$ cat config.mk
export PLATFORM = ihp-sg13g2
export DESIGN_NAME = frame_rx_decoder_flat
export DESIGN_NICKNAME = d
export VERILOG_FILES = /design/src/rtl/frame_rx_decoder_if.sv /design/src/rtl/frame_rx_decoder.sv /design/src/flat_wrapper.sv
export SDC_FILE = /design/constraint.sdc
export NUM_CORES = 1
export LEC_CHECK = 0
export ABC_CLOCK_PERIOD_IN_PS = 3300
export CORE_MARGIN = 25
export CORE_UTILIZATION = 44
export CTS_CLUSTER_DIAMETER = 100
export CTS_CLUSTER_SIZE = 6
export DETAILED_ROUTE_END_ITERATION = 7
export DONT_BUFFER_PORTS = 1
export HOLD_SLACK_MARGIN = 0.1
export SLEW_MARGIN = 20
export SYNTH_ARGS = -nofsm -noshare
export SYNTH_HDL_FRONTEND = slang
export SYNTH_SLANG_ARGS = --single-unit
export TNS_END_PERCENT = 30
$ cat constraint.sdc
create_clock -name I_clk -period 3.3 [get_ports I_clk]
set_input_delay 0.495 -clock I_clk [delete_from_list [all_inputs] [get_ports I_clk]]
set_output_delay 0.495 -clock I_clk [all_outputs]
set_load 0.03 [all_outputs]
$ cat src/rtl/frame_rx_decoder_if.sv
// Received-byte stream feeding the reply-frame decoder.
// master drives bytes (uart_rx side), slave consumes them (decoder).
interface frame_rx_decoder_if;
  logic       I_rx_data_valid;
  logic [7:0] I_rx_data;

  modport master (
    output I_rx_data_valid,
    output I_rx_data
  );

  modport slave (
    input I_rx_data_valid,
    input I_rx_data
  );
endinterface

$ cat src/rtl/frame_rx_decoder.sv
// UART reply-frame parser: F0 | ADDR | FUNC | [LEN] | DATA | FF.
// Optional FUNC=3 sequence check under `FRAME_RX_SEQ_CHECK_EN.
module frame_rx_decoder #(
  parameter int BULK_WORDS     = 1000,
  parameter int SHORT_WORDS    = 1,
  parameter int TIMEOUT_CYCLES = 100000
) (
  input  logic                I_clk,
  input  logic                I_rst,
  frame_rx_decoder_if.slave   rx,
  input  logic [7:0]          I_device_addr,
  output logic                O_busy,
  output logic [7:0]          O_frame_func,
  output logic [15:0]         O_frame_seq,
  output logic                O_word_valid,
  output logic [15:0]         O_word,
  output logic                O_frame_done,
  output logic                O_frame_err,
  output logic [2:0]          O_err_code
);

  typedef enum logic [2:0] {
    SIDLE, SADDR, SFUNC, SLENT, SDATA, STAIL
  } state_t;

  localparam int GW = $clog2(TIMEOUT_CYCLES + 1);
  localparam logic [15:0] BULK_LAST  = 16'(2 * BULK_WORDS - 1);
  localparam logic [15:0] SHORT_LAST = 16'(2 * SHORT_WORDS - 1);
  localparam logic [GW-1:0] GAP_LIM  = GW'(TIMEOUT_CYCLES - 1);

  state_t        state_q;
  logic [7:0]    func_q;
  logic [15:0]   seq_q;
  logic [7:0]    lenhi_q;
  logic          lcnt_q;
  logic [15:0]   cnt_q;
  logic [7:0]    hold_q;
  logic          bulk_q;
  logic [15:0]   word_q;
  logic          word_vld_q;
  logic          done_q;
  logic          err_q;
  logic [2:0]    code_q;
  logic [GW-1:0] gap_q;

`ifdef FRAME_RX_SEQ_CHECK_EN
  logic          need_new_q;
  logic          seq_bad_q;
  logic [15:0]   last_seq_q;
  logic [15:0]   len_d;
  logic          seq_bad_d;
`endif

  logic          vld;
  logic [7:0]    rxb;
  logic          timeout_d;
  logic          abort_d;
  logic [2:0]    abort_code_d;
  logic [15:0]   last_idx_d;

  assign vld        = rx.I_rx_data_valid;
  assign rxb        = rx.I_rx_data;
  assign timeout_d  = (state_q != SIDLE) && !vld && (gap_q == GAP_LIM);
  assign last_idx_d = bulk_q ? BULK_LAST : SHORT_LAST;

`ifdef FRAME_RX_SEQ_CHECK_EN
  // LEN=1 always restarts a burst; otherwise it must follow the last good LEN
  assign len_d     = {lenhi_q, rxb};
  assign seq_bad_d = (len_d != 16'd1) &&
                     (need_new_q || len_d != last_seq_q + 16'd1);
`endif

  // Decide whether this cycle aborts the frame and with which cause
  always_comb begin
    abort_d      = 1'b0;
    abort_code_d = 3'd0;
    if (timeout_d) begin
      abort_d      = 1'b1;
      abort_code_d = 3'd4;
    end else if (vld) begin
      unique case (state_q)
        SADDR: if (rxb != I_device_addr) begin
          abort_d      = 1'b1;
          abort_code_d = 3'd1;
        end
        SFUNC: if (rxb == 8'd0 || rxb > 8'd4) begin
          abort_d      = 1'b1;
          abort_code_d = 3'd2;
        end
        STAIL: if (rxb != 8'hFF) begin
          abort_d      = 1'b1;
          abort_code_d = 3'd3;
        end
        default: ;
      endcase
    end
  end

  // Frame FSM with registered outputs and inter-byte gap timer
  always_ff @(posedge I_clk or posedge I_rst) begin
    if (I_rst) begin
      state_q    <= SIDLE;
      func_q     <= '0;
      seq_q      <= '0;
      lenhi_q    <= '0;
      lcnt_q     <= 1'b0;
      cnt_q      <= '0;
      hold_q     <= '0;
      bulk_q     <= 1'b0;
      word_q     <= '0;
      word_vld_q <= 1'b0;
      done_q     <= 1'b0;
      err_q      <= 1'b0;
      code_q     <= '0;
      gap_q      <= '0;
`ifdef FRAME_RX_SEQ_CHECK_EN
      need_new_q <= 1'b1;
      seq_bad_q  <= 1'b0;
      last_seq_q <= '0;
`endif
    end else begin
      word_vld_q <= 1'b0;
      done_q     <= 1'b0;
      err_q      <= 1'b0;

      if (vld || state_q == SIDLE) gap_q <= '0;
      else gap_q <= gap_q + 1'b1;

      // FUNC is latched even when the value is rejected
      if (vld && state_q == SFUNC) func_q <= rxb;

      if (abort_d) begin
        err_q   <= 1'b1;
        code_q  <= abort_code_d;
        state_q <= SIDLE;
        hold_q  <= '0;
        cnt_q   <= '0;
        lcnt_q  <= 1'b0;
`ifdef FRAME_RX_SEQ_CHECK_EN
        need_new_q <= 1'b1;
        seq_bad_q  <= 1'b0;
`endif
      end else if (vld) begin
        unique case (state_q)
          SIDLE: if (rxb == 8'hF0) begin
            state_q <= SADDR;
            code_q  <= '0;
          end
          SADDR: state_q <= SFUNC;
          SFUNC: begin
            bulk_q <= (rxb == 8'd3);
            lcnt_q <= 1'b0;
            cnt_q  <= '0;
            state_q <= (rxb == 8'd3) ? SLENT : SDATA;
          end
          SLENT: begin
            if (!lcnt_q) begin
              lenhi_q <= rxb;
              lcnt_q  <= 1'b1;
            end else begin
              seq_q   <= {lenhi_q, rxb};
              lcnt_q  <= 1'b0;
              cnt_q   <= '0;
              state_q <= SDATA;
`ifdef FRAME_RX_SEQ_CHECK_EN
              seq_bad_q <= seq_bad_d;
`endif
            end
          end
          SDATA: begin
            if (!cnt_q[0]) begin
              hold_q <= rxb;
            end else begin
              word_q     <= {hold_q, rxb};
              word_vld_q <= 1'b1;
            end
            cnt_q <= cnt_q + 16'd1;
            if (cnt_q == last_idx_d) state_q <= STAIL;
          end
          STAIL: begin
            state_q <= SIDLE;
            hold_q  <= '0;
            cnt_q   <= '0;
`ifdef FRAME_RX_SEQ_CHECK_EN
            if (bulk_q && seq_bad_q) begin
              err_q  <= 1'b1;
              code_q <= 3'd5;
            end else begin
              done_q <= 1'b1;
              if (bulk_q) begin
                last_seq_q <= seq_q;
                need_new_q <= 1'b0;
              end
            end
            seq_bad_q <= 1'b0;
`else
            done_q <= 1'b1;
`endif
          end
          default: state_q <= SIDLE;
        endcase
      end
    end
  end

  assign O_busy       = (state_q != SIDLE);
  assign O_frame_func = func_q;
  assign O_frame_seq  = seq_q;
  assign O_word_valid = word_vld_q;
  assign O_word       = word_q;
  assign O_frame_done = done_q;
  assign O_frame_err  = err_q;
  assign O_err_code   = code_q;

endmodule

$ cat src/flat_wrapper.sv
// flat-port wrapper written by rule: the top's interface ports become plain ports
module frame_rx_decoder_flat 
#(
  parameter int BULK_WORDS     = 1000,
  parameter int SHORT_WORDS    = 1,
  parameter int TIMEOUT_CYCLES = 100000
)
  (I_clk, I_rst, I_device_addr, O_busy, O_frame_func, O_frame_seq, O_word_valid, O_word, O_frame_done, O_frame_err, O_err_code, rx_I_rx_data_valid, rx_I_rx_data);
  frame_rx_decoder_if rx_i ();
  input  logic I_clk;
  input  logic I_rst;
  input  logic [7:0] I_device_addr;
  output logic O_busy;
  output logic [7:0] O_frame_func;
  output logic [15:0] O_frame_seq;
  output logic O_word_valid;
  output logic [15:0] O_word;
  output logic O_frame_done;
  output logic O_frame_err;
  output logic [2:0] O_err_code;
  input wire logic [$bits(rx_i.I_rx_data_valid)-1:0] rx_I_rx_data_valid;
  input wire logic [$bits(rx_i.I_rx_data)-1:0] rx_I_rx_data;
  assign rx_i.I_rx_data_valid = rx_I_rx_data_valid;
  assign rx_i.I_rx_data = rx_I_rx_data;
  frame_rx_decoder #(.BULK_WORDS(BULK_WORDS), .SHORT_WORDS(SHORT_WORDS), .TIMEOUT_CYCLES(TIMEOUT_CYCLES)) u_core (.I_clk(I_clk), .I_rst(I_rst), .rx(rx_i), .I_device_addr(I_device_addr), .O_busy(O_busy), .O_frame_func(O_frame_func), .O_frame_seq(O_frame_seq), .O_word_valid(O_word_valid), .O_word(O_word), .O_frame_done(O_frame_done), .O_frame_err(O_frame_err), .O_err_code(O_err_code));
endmodule
==> results of run 1 <==
final timing paths:
check	end	slack [ns]
setup / recovery	u_core.cnt_q[12]	1.56
hold / removal	u_core.hold_q[3]	0.31
setup reg to reg	u_core.cnt_q[12]	1.56
hold reg to reg	u_core.hold_q[3]	0.31
max in group asynchronous	u_core.state_q[0]	2.07
min in group asynchronous	u_core.cnt_q[6]	0.47
cells by family after synthesis:
family | share of synthesized area [%]
AOI/OAI and AO/OA | 8.053
and+or+nand+nor | 19.07
muxes | 6.832
xor gates and xnor gates | 3.975
buffers and inverters | 6.170
DFF | 55.90
routing by layer:
layer / vias up / wire length [microns] / global-route usage [%]
Metal5: - / 0 / 0
Metal4: 0 / 317 / 0.1345
Metal3: 60 / 6713 / 8.591
Metal2: 1626 / 8327 / 15.06
Metal1: 1737 / - / -
cell usage after synthesis (11+ instances only):
| master | instances |
|---|---|
| sg13g2_a21oi_1 | 22 |
| sg13g2_buf_1 | 18 |
| sg13g2_buf_2 | 12 |
| sg13g2_dfrbpq_1 | 100 |
| sg13g2_inv_1 | 22 |
| sg13g2_mux2_1 | 33 |
| sg13g2_nand2_1 | 46 |
| sg13g2_nand3_1 | 11 |
| sg13g2_nand4_1 | 14 |
| sg13g2_nor2_1 | 34 |
| sg13g2_nor3_1 | 20 |
| sg13g2_o21ai_1 | 45 |
| sg13g2_xor2_1 | 17 |
critical path, delay by kind of cell, from the launching register on:
family | cells | cell delay (ns)
flops | 1 | 0.24
simple gates | 4 | 0.68
compound gates | 2 | 0.19
buf+inv | 3 | 0.52
cell usage in the layout (no fill, tap or decap), types with 5 or more instances in the layout:
| cell type | synthesis | routed |
|---|---|---|
| sg13g2_buf_16 | 0 | 16 |
| sg13g2_and4_1 | 8 | 8 |
| sg13g2_inv_1 | 22 | 34 |
| sg13g2_nand3_1 | 11 | 11 |
| sg13g2_nor3_1 | 20 | 20 |
| sg13g2_and3_1 | 7 | 7 |
| sg13g2_nor4_1 | 7 | 7 |
| sg13g2_nand2_1 | 46 | 46 |
| sg13g2_dfrbpq_1 | 100 | 100 |
| sg13g2_a21oi_1 | 22 | 22 |
| sg13g2_nor2b_1 | 5 | 5 |
| sg13g2_xor2_1 | 17 | 17 |
| sg13g2_a21o_1 | 6 | 6 |
| sg13g2_mux2_1 | 33 | 33 |
| sg13g2_nor2_1 | 34 | 34 |
| sg13g2_buf_1 | 18 | 38 |
| sg13g2_xnor2_1 | 7 | 7 |
| sg13g2_o21ai_1 | 45 | 45 |
| sg13g2_nand4_1 | 14 | 14 |
| sg13g2_and2_1 | 8 | 8 |
registers in the layout (all words and copies together) (netlist names), 3 cells and up:
register and cells:
u_core.gap_q 17, u_core.O_frame_seq 16, u_core.O_word 16, u_core.cnt_q 16, u_core.O_frame_func 8, u_core.hold_q 8
u_core.lenhi_q 8, u_core.O_err_code 3, u_core.state_q 3
through the flow:
stage | util [%] | worst slack, ns | cell area [sq um]
floorplan | - | 0.8754 | 8764
global placement | 45.03 | 1.472 | 8618
detailed placement | 45.03 | 1.399 | 8618
CTS | 49.29 | 1.555 | 9433
global route | 49.29 | 1.383 | 9433
finish | 49.29 | 1.560 | 9433
report_power, final:
| part | switching, uW | internal (uW) | total [uW] |
|---|---|---|---|
| Clock | 367 | 736 | 1100 |
| Combinational | 319 | 225 | 545 |
| Sequential | 270 | 2020 | 2290 |
layout make-up:
type	instances	area [sq um]	area share (%)
clock inverter	12	65.32	0.6924
multi-input combinational	311	3324	35.24
timing repair buffer	38	275.8	2.924
inverter	22	119.8	1.269
sequential	100	4899	51.93
clock buffer	17	749.3	7.944
==> parameters.txt, run 1 <==
Parameter                              Value

CTS
  Inserted Clock Buffers ... 17
  H-Tree Level Count ... 4
  Post-CTS Resized ... 0
  Buffer count from post-CTS setup fixing ... 0
  Clock tree from TritonCTS ... built
  Clock Pin Slew Worst Setup and Hold Paths ... about 0.03 ns
  Worst-skew pair later-pin latency ... approximately 0.3 ns
  CTS sink count ... 100
  CTS hold repair buffers ... 0
  Max Root-Sink Buffers ... 2
  Root Buffer ... sg13g2_buf_8

Timing
  Minimum hold slack ... ~0.3 ns
  Final slew viol count ... 0
  Max-fanout violation count ... 1
  Min Tclk post-route ... 1.740 ns
  Fin. Hold Viols ... 0
  Fmax achieved ... 0.5748 GHz
  Sum of negative setup slack ... 0 ns
  Worst Clk Skew ... ~0.007 ns
  Crit share post-route ... 52.72%
  Unrepaired setup endpoints after global routing ... no
  Worst-margin pin slew ... 0.3560 ns
  Setup violations, final ... 0
  Max_slew headroom ... 85.80%

Detailed routing
  DR vias/cell ... 6.846
  Routed WL ... 15360 microns
  ANT nets after route ... 0
  Wire length per cell ... 30.72 microns
  Vias ... 3423
  Detailed-router iteration count before antenna repair ... 4
  DRC Markers ... 0
  Drt initial violations ... 175

Logic synthesis
  Dominant cells by area after synthesis ... sg13g2_dfrbpq_1 56%, sg13g2_mux2_1 6.8%, sg13g2_o21ai_1 4.7%
  Net count of the mapped netlist ... roughly 500
  Share of Yosys cell area claimed by the top area cell type ... 55.90%
  Most area-hungry cell type in the Yosys netlist ... sg13g2_dfrbpq_1
  Part of the Yosys area used for sequential elements ... 55.90%
  Synth Instances ... 473
  Mapped cell area ... 8764 sq um
  Count of unique library cells instantiated by Yosys ... 32
  Total of flip-flops plus latches after synthesis ... 100
  Synth warn ... 1
  Mean Syn Cell Area ... between 15 and 20 sq um
  Ys flop type ... sg13g2_dfrbpq_1

Global route
  Largest net degree at the start of global routing ... 17
  Initial antenna violation count ... 0
  Sum of overflow across all layers after global routing ... 0
  Global-route wire length before repair ... 24130 microns
  GRT Util Overall ... 5.761%
  Via count of the first global-routing pass ... 3442

Worst setup path
  Crit path from ... u_core.state_q[1]
  Max FO, Critical Path ... 8
  Worst setup SP type ... flop
  Most common cell type on the critical path ... sg13g2_buf_1
  Biggest cell delay along the critical path ... around 0.31 ns
  Cells on worst reg2reg path ... 9
  Type of destination of the critical path ... flop
  Startpoint of the worst-slack reg-to-reg timing path ... u_core.state_q[1]
  Critical path's slowest cell ... sg13g2_nor4_2
  Endpoint required time on the critical path ... 3.47 ns
  Crit-path cells ... buf_1 -> nor3_2 -> or2_1 -> nor4_2 -> nor3_2 -> buf_1 -> buf_1 -> o21ai_1 -> o21ai_1
  Arrival time of data at the critical path endpoint ... 1.91 ns
  Kind of critical path ... flop to flop

Hold path
  Hold path cells ... 2
  Worst min-delay path category ... flop to flop
  Beginning of the worst hold path ... u_core.hold_q[3]

Final layout
  Diodes inserted ... 0
  Share of cells above drive strength 1 ... 5.000%
  Post-Layout Cell Count ... 500
  Area Growth Syn to Fin ... 7.640%
  Number of filler cells placed in the layout ... 1044
  Nets@finish ... 509

Floorplanning
  Die area ... 36530 sq um
  Core Footprint ... about 19000 sq um
  Initial Util ... 45.79%
  Row count ... 36
  Count of inserted tapcells ... 0
  Num ports ... 66
  Die X-Extent ... 191.1 microns
  Die boundary height ... 191.1 microns

Power
  Total leakage power ... 0.6642 uW
  Total power ... 3937 uW
  Pwr Density ... 417.4 nW/um^2
  Highest ir drop seen on vdd ... 0.004911 V

Placed design
  Number of instances in the placed design ... 471
  Dpl hpwl ... around 12000 microns
  RD Place Congestion ... roughly 0.55
  I/O Buffers ... 0

Run
  Reported max-cap violation count ... 0

Outcome
  Run status ... finished, violations left
  Failing checks ... max-fanout violations
(Power assumes the default switching activity.)
==> run 2, diff against run 1 <==
--- a/config.mk
+++ b/config.mk
@@ -5,7 +5,7 @@
 export SDC_FILE = /design/constraint.sdc
 export NUM_CORES = 1
 export LEC_CHECK = 0
-export ABC_CLOCK_PERIOD_IN_PS = 3300
+export ABC_CLOCK_PERIOD_IN_PS = 1620
 export CORE_MARGIN = 25
 export CORE_UTILIZATION = 44
 export CTS_CLUSTER_DIAMETER = 100
==> constraint.sdc (replaced) <==
create_clock -name I_clk -period 1.62 [get_ports I_clk]
set_input_delay 0.243 -clock I_clk [delete_from_list [all_inputs] [get_ports I_clk]]
set_output_delay 0.243 -clock I_clk [all_outputs]
set_load 0.03 [all_outputs]
==> parameters.txt, run 2 (synthesis results as in run 1) <==
Parameter                              Value

Power
  Share of total power in sequential cells ... 57.8% (-0.3 points)
  Pwr Density ... 831.7 nW/um^2 (+99%)
  Power share of the clock group ... 27.6% (-0.4 points)
  Total power ... 8062 uW (+100%)
  Internal power summed over all cells ... 6136 uW (+110%)
  Sw frac ... 23.88% (-0.42 points)
  Highest ir drop seen on vdd ... 0.008042 V (+64%)
  Total leakage power ... 0.6572 uW (-1.1%)
  Comb power frac ... 14.6% (+0.8 points)
  Psw ... 1926 uW (+100%)

Floorplanning
  Initial Util ... 45.79% (unchanged)
  Row count ... 36 (unchanged)
  Die boundary height ... 191.1 microns (unchanged)
  Count of inserted tapcells ... 0 (unchanged)
  Die X-Extent ... 191.1 microns (unchanged)
  Num ports ... 66 (unchanged)
  Die area ... 36530 sq um (unchanged)
  Core Footprint ... 19140 sq um (unchanged)

Final layout
  Flip-flop count of the largest register, all copies and words added ... 17 (unchanged)
  Design area ... 9694 sq um (+2.8%)
  Area Growth Syn to Fin ... 10.62%
  Most frequent standard cell in the layout excluding fill and tap cells ... sg13g2_dfrbpq_1
  Largest reg by FF count ... u_core.gap_q
  Diodes inserted ... 0 (unchanged)
  Leading cell types in the layout, fill and taps excluded ... 100 x sg13g2_dfrbpq_1, 46 x sg13g2_nand2_1, 45 x sg13g2_o21ai_1
  Nets@finish ... 529 (+3.9%)
  Share of cells above drive strength 1 ... 6.346% (+1.3 points)
  Final design utilization ... 50.65% (+1.4 points)
  Number of filler cells placed in the layout ... 1015 (-2.8%)

Detailed routing
  Wire length per cell ... 29.49 microns (-4.0%)
  DRC Markers ... 0 (unchanged)
  DR vias/cell ... 6.702 (-2.1%)
  Detailed-routing wirelength on Metal2 ... 8312 microns (-0.18%)
  ANT nets after route ... 0 (unchanged)
  Amount of wire on Metal4 after detailed routing ... 443 microns (+40%)
  Detailed-router iteration count before antenna repair ... 4 (unchanged)
  Routed WL ... 15340 microns (-0.14%)
  Routed Metal3 length ... 6579 microns (-2.0%)
  Vias ... 3485 (+1.8%)
  Drt initial violations ... 183 (+4.6%)

Global route
  Global-route wire length before repair ... 23880 microns (-1.0%)
  GRT Util Overall ... 5.726% (-0.035 points)
  Largest net degree at the start of global routing ... 17 (unchanged)
  Sum of overflow across all layers after global routing ... 0 (unchanged)
  Initial antenna violation count ... 0 (unchanged)
  Via count of the first global-routing pass ... 3471 (+0.84%)

Timing
  Crit share post-route ... 89.98% (+37 points)
  Max-fanout violation count ... 1 (unchanged)
  Min Tclk post-route ... 1.458 ns (-0.2820 ns)
  Fmax achieved ... 0.6860 GHz (+19%)
  Setup violations, final ... 0 (unchanged)
  Sum of negative setup slack ... 0 ns (unchanged)
  Unrepaired setup endpoints after global routing ... no
  Worst-margin pin slew ... 0.2920 ns (-0.06391 ns)
  Max_slew headroom ... 88.35% (+2.5 points)
  Final slew viol count ... 0 (unchanged)
  Worst Clk Skew ... 0.005537 ns (-0.001440 ns)
  Crit path setup slack, layout ... 0.1623 ns (-1.398 ns)
  Fin. Hold Viols ... 0 (unchanged)

Placed design
  Worst-case setup slack after placement ... 0.03826 ns (-1.361 ns)
  Cell area after placement ... 8733 sq um (+1.3%)
  RD Place Congestion ... 0.5402 (-0.88%)
  Dpl hpwl ... 11520 microns (-1.5%)
  I/O Buffers ... 0 (unchanged)

CTS
  H-Tree Level Count ... 4 (unchanged)
  CTS sink count ... 100 (unchanged)
  Root Buffer ... sg13g2_buf_8
  Inserted Clock Buffers ... 17 (unchanged)
  Clock tree from TritonCTS ... built
  Clock Pin Slew Worst Setup and Hold Paths ... 0.03 ns (about the same)
  Worst-skew pair later-pin latency ... 0.29 ns (about the same)
  Max Root-Sink Buffers ... 2 (unchanged)

Worst setup path
  Max FO, Critical Path ... 8 (unchanged)
  Type of destination of the critical path ... flop
  Arrival time of data at the critical path endpoint ... 1.63 ns (-0.28 ns)
  Endpoint required time on the critical path ... 1.79 ns (-1.68 ns)
  Worst setup SP type ... flop
  Kind of critical path ... flop to flop

Hold path
  Worst min-delay path category ... input pin to flop

Outcome
  Run status ... finished, violations left
  Failing checks ... max-fanout violations

Run
  Reported max-cap violation count ... 0 (unchanged)
==> run 2: path summary, 6_finish.rpt <==
check,startpoint,end,slack [ns],cells past startpoint
min,rx_I_rx_data[6],u_core.O_frame_seq[6],0.10,2
max,u_core.gap_q[0],u_core.gap_q[16],0.16,6
min reg2reg,u_core.cnt_q[15],u_core.cnt_q[15],0.31,2
max reg2reg,u_core.gap_q[0],u_core.gap_q[16],0.16,6
min in group asynchronous,I_rst,u_core.O_frame_func[6],0.14,1
max in group asynchronous,I_rst,u_core.O_word[13],0.95,3
==> run 2: per-layer routing <==
layer / global-route usage, % / part of all wire [%] / vias up
Metal5: 0 / 0 / -
Metal4: 0 / 2.9 / 0
Metal3: 8.477 / 43 / 72
Metal2: 15.18 / 54 / 1624
Metal1: - / - / 1789
==> run 2: power groups by stage <==
stage          clock network [uW]  logic, uW  registers, uW
2_1_floorplan                   0        978           4550
6_report                     2230       1180           4660
3_5_place_dp                    0       1150           4710
5_1_grt                      2350       1320           4730
4_1_cts                      2260       1180           4680
3_3_place_gp                    0       1120           4710
==> run 2: area by class of cell <==
class	count	area [sq um]	area share (%)
flip-flops and latches	100	4899	50.53
clock buffers	17	749.3	7.730
repair buffers	58	533.4	5.503
inverters	22	121.6	1.254
clock inverters	12	65.32	0.6738
multi-input cells	311	3326	34.31
==> run 2: worst max-delay path, stage by stage (launching register included) <==
cell and delay [ns]:
sg13g2_dfrbpq_1 0.23, sg13g2_and4_1 0.23, sg13g2_nand4_1 0.23, sg13g2_nor3_2 0.26, sg13g2_nand4_1 0.20, sg13g2_xor2_1 0.14
sg13g2_nor2_2 0.05
==> run 2: stage by stage <==
step,instances,hold WS (ns)
after floorplan,473,0.2775
after global placement,481,0.2961
after detailed placement,481,0.3019
after CTS,518,0.1010
after global routing,520,0.1098
final,520,0.1022
==> run 2: what timing repair did <==
item                                    in CTS  in global routing
gates resized for setup                      0                  1
hold buffers                                 8                  0
endpoints found under the hold margin       16                  0
setup buffers                                0                  2
endpoints found under the setup margin       0                 17
==> run 3, diff against run 2 <==
--- a/config.mk
+++ b/config.mk
@@ -5,7 +5,7 @@
 export SDC_FILE = /design/constraint.sdc
 export NUM_CORES = 1
 export LEC_CHECK = 0
-export ABC_CLOCK_PERIOD_IN_PS = 1620
+export ABC_CLOCK_PERIOD_IN_PS = 1700
 export CORE_MARGIN = 25
 export CORE_UTILIZATION = 44
 export CTS_CLUSTER_DIAMETER = 100
==> constraint.sdc (replaced) <==
create_clock -name I_clk -period 1.7 [get_ports I_clk]
set_input_delay 0.255 -clock I_clk [delete_from_list [all_inputs] [get_ports I_clk]]
set_output_delay 0.255 -clock I_clk [all_outputs]
set_load 0.03 [all_outputs]
==> parameters.txt, run 3 (synthesis results as in run 1) <==
Parameter                              Value

Final layout
  Most frequent standard cell in the layout excluding fill and tap cells ... sg13g2_dfrbpq_1
  Footprint of the multi-input gates ... 3328 sq um (about the same)
  Largest reg by FF count ... u_core.gap_q
  Design area ... 9694 sq um (unchanged)
  Nets@finish ... 530 (+0.19%)
  Leading cell types in the layout, fill and taps excluded ... 100 x sg13g2_dfrbpq_1, 46 x sg13g2_buf_1, 45 x sg13g2_nand2_1, 45 x sg13g2_o21ai_1, 34 x sg13g2_nor2_1
  Diodes inserted ... 0 (unchanged)
  Flip-flop count of the largest register, all copies and words added ... 17 (unchanged)
  FF+latch area ... 4899 sq um (unchanged)
  Area Growth Syn to Fin ... 10.62% (unchanged)
  Number of filler cells placed in the layout ... 1025 (+0.99%)
  Share of cells above drive strength 1 ... 5.950% (-0.40 points)

Global route
  Sum of overflow across all layers after global routing ... 0 (unchanged)
  Largest net degree at the start of global routing ... 17 (unchanged)
  Via count of the first global-routing pass ... 3551 (+2.3%)
  GRT Util Overall ... 5.785% (+0.059 points)
  Initial antenna violation count ... 0 (unchanged)
  Global-route wire length before repair ... 24280 microns (+1.7%)

Timing
  Crit share post-route ... 86.72% (-3.3 points)
  Crit path setup slack, layout ... 0.2257 ns (+0.06349 ns)
  Max_slew headroom ... 82.16% (-6.2 points)
  Fin. Hold Viols ... 0 (unchanged)
  Min Tclk post-route ... 1.474 ns (+0.01651 ns)
  Final slew viol count ... 0 (unchanged)
  Setup violations, final ... 0 (unchanged)
  Worst Clk Skew ... 0.02089 ns (+0.01535 ns)
  Sum of negative setup slack ... 0 ns (unchanged)
  Unrepaired setup endpoints after global routing ... no
  Max-fanout violation count ... 1 (unchanged)
  Worst-margin pin slew ... 0.4473 ns (+0.1553 ns)
  Fmax achieved ... 0.6783 GHz (-1.1%)

Detailed routing
  ANT nets after route ... 0 (unchanged)
  DR vias/cell ... 6.658 (-0.65%)
  Detailed-routing wirelength on Metal2 ... 8353 microns (+0.49%)
  Detailed-router iteration count before antenna repair ... 4 (unchanged)
  DRC Markers ... 0 (unchanged)
  Routed Metal3 length ... 6581 microns (about the same)
  Vias ... 3469 (-0.46%)
  Wire length per cell ... 29.35 microns (-0.47%)
  Amount of wire on Metal4 after detailed routing ... 354 microns (-20%)
  Routed WL ... 15290 microns (-0.28%)
  Drt initial violations ... 215 (+17%)

Power
  Power share of the clock group ... 27.7% (about the same)
  Psw ... 1831 uW (-4.9%)
  Sw frac ... 23.91% (+0.025 points)
  Highest ir drop seen on vdd ... 0.009384 V (+17%)
  Total power ... 7660 uW (-5.0%)
  Pwr Density ... 790.2 nW/um^2 (-5.0%)
  Share of total power in sequential cells ... 58.0% (+0.2 points)
  Internal power summed over all cells ... 5828 uW (-5.0%)
  Comb power frac ... 14.4% (-0.2 points)
  Total leakage power ... 0.6541 uW (-0.47%)

Floorplanning
  Core Footprint ... 19140 sq um (unchanged)
  Count of inserted tapcells ... 0 (unchanged)
  Die boundary height ... 191.1 microns (unchanged)
  Initial Util ... 45.79% (unchanged)
  Row count ... 36 (unchanged)
  Die area ... 36530 sq um (unchanged)
  Die X-Extent ... 191.1 microns (unchanged)
  Num ports ... 66 (unchanged)

CTS
  Worst-skew pair later-pin latency ... 0.30 ns (about the same)
  Inserted Clock Buffers ... 17 (unchanged)
  Clock tree from TritonCTS ... built
  Clock Pin Slew Worst Setup and Hold Paths ... 0.03 ns (about the same)
  Root Buffer ... sg13g2_buf_8
  CTS sink count ... 100 (unchanged)
  H-Tree Level Count ... 4 (unchanged)
  Buffer count from post-CTS setup fixing ... 0 (unchanged)
  Max Root-Sink Buffers ... 2 (unchanged)

Placed design
  Cell area after placement ... 8727 sq um (about the same)
  I/O Buffers ... 0 (unchanged)
  RD Place Congestion ... 0.5367 (-0.65%)
  Dpl hpwl ... 11550 microns (+0.28%)
  Worst-case setup slack after placement ... 0.1850 ns (+0.1467 ns)

Worst setup path
  End of the worst register-to-register path ... u_core.O_word[0]
  Endpoint required time on the critical path ... 1.86 ns (+0.07 ns)
  Cells on worst reg2reg path ... 9 (+3)
  Most common cell type on the critical path ... sg13g2_buf_1
  Crit-path cells ... buf_1 -> inv_1 -> and2_1 -> and2_1 -> nand2_2 -> buf_2 -> buf_1 -> buf_1 -> o21ai_1
  Kind of critical path ... flop to flop
  Reg-to-reg slack, setup ... 0.23 ns (+0.06 ns)
  Arrival time of data at the critical path endpoint ... 1.64 ns (about the same)
  Critical path's slowest cell ... sg13g2_dfrbpq_1
  Startpoint of the worst-slack reg-to-reg timing path ... u_core.state_q[0]
  Worst setup SP type ... flop
  Biggest cell delay along the critical path ... 0.21 ns (-0.05 ns)
  Max FO, Critical Path ... 8 (unchanged)
  Type of destination of the critical path ... flop

Hold path
  Hold path cells ... 2 (unchanged)
  Worst min-delay path category ... input pin to flop
  Beginning of the worst hold path ... rx_I_rx_data[7]
  Hold worst-path end ... u_core.O_frame_seq[7]

Outcome
  Run status ... finished, violations left
  Failing checks ... max-fanout violations

Run
  Reported max-cap violation count ... 0 (unchanged)
run 3: cell count changes in the layout (fill, tap and decap cells not counted), sizes merged:
cell | previous run | this run
dlygate4sd3 | 8 | 9
run 3: per-layer routing:
metal / vias up / track usage (%) / part of all wire [%]
Metal5: - / 0 / 0.026
Metal4: 2 / 0 / 2.3
Metal3: 73 / 8.714 / 43
Metal2: 1612 / 15.14 / 55
Metal1: 1782 / - / -
run 3: worst max-delay path by stage:
stage	startpoint	slack [ns]	cells after the start	end
after floorplan	rx_I_rx_data[4]	0.35	8	u_core.state_q[2]
after global placement	rx_I_rx_data[4]	0.20	7	u_core.cnt_q[8]
after detailed placement	rx_I_rx_data[0]	0.18	7	u_core.cnt_q[8]
after CTS	u_core.state_q[0]	0.19	9	u_core.cnt_q[1]
after global routing	u_core.state_q[0]	0.02	9	u_core.cnt_q[1]
final	u_core.state_q[0]	0.23	9	u_core.O_word[0]
run 3: area by class of cell:
cell class,count,share of cell area [%]
Clock inverter,12,0.6738
Inverter,22,1.254
Multi-Input combinational cell,311,34.33
Clock buffer,17,7.730
Sequential cell,100,50.53
Timing Repair Buffer,59,5.484
run 3: critical path, delay by kind of cell (launching register included):
kind	cells	cell delay, ns
flip-flops	1	0.21
buffers and inverters	5	0.64
AO/OA/AOI/OAI	1	0.07
AND/OR/NAND/NOR	3	0.41
run 3: what timing repair did:
action | 4_1_cts | 5_1_grt
resized for setup | 0 | 2
setup endpoints to repair | 0 | 12
hold buffers | 8 | 1
hold endpoints to repair | 16 | 1
run 3: metrics by stage:
stage	instances	hold slack (ns)	utilization, %
2_1_floorplan	473	0.2775	-
3_3_place_gp	482	0.2988	45.56
3_5_place_dp	483	0.3019	45.60
4_1_cts	520	0.1059	50.54
5_1_grt	521	0.1036	50.65
6_report	521	0.1250	50.65
run 3: power groups by stage:
stage / combinational (uW) / sequential (uW) / clock (uW)
floorplan: 932 / 4330 / 0
global placement: 1060 / 4480 / 0
detailed placement: 1090 / 4490 / 0
CTS: 1110 / 4460 / 2150
global route: 1240 / 4500 / 2260
finish: 1100 / 4440 / 2120
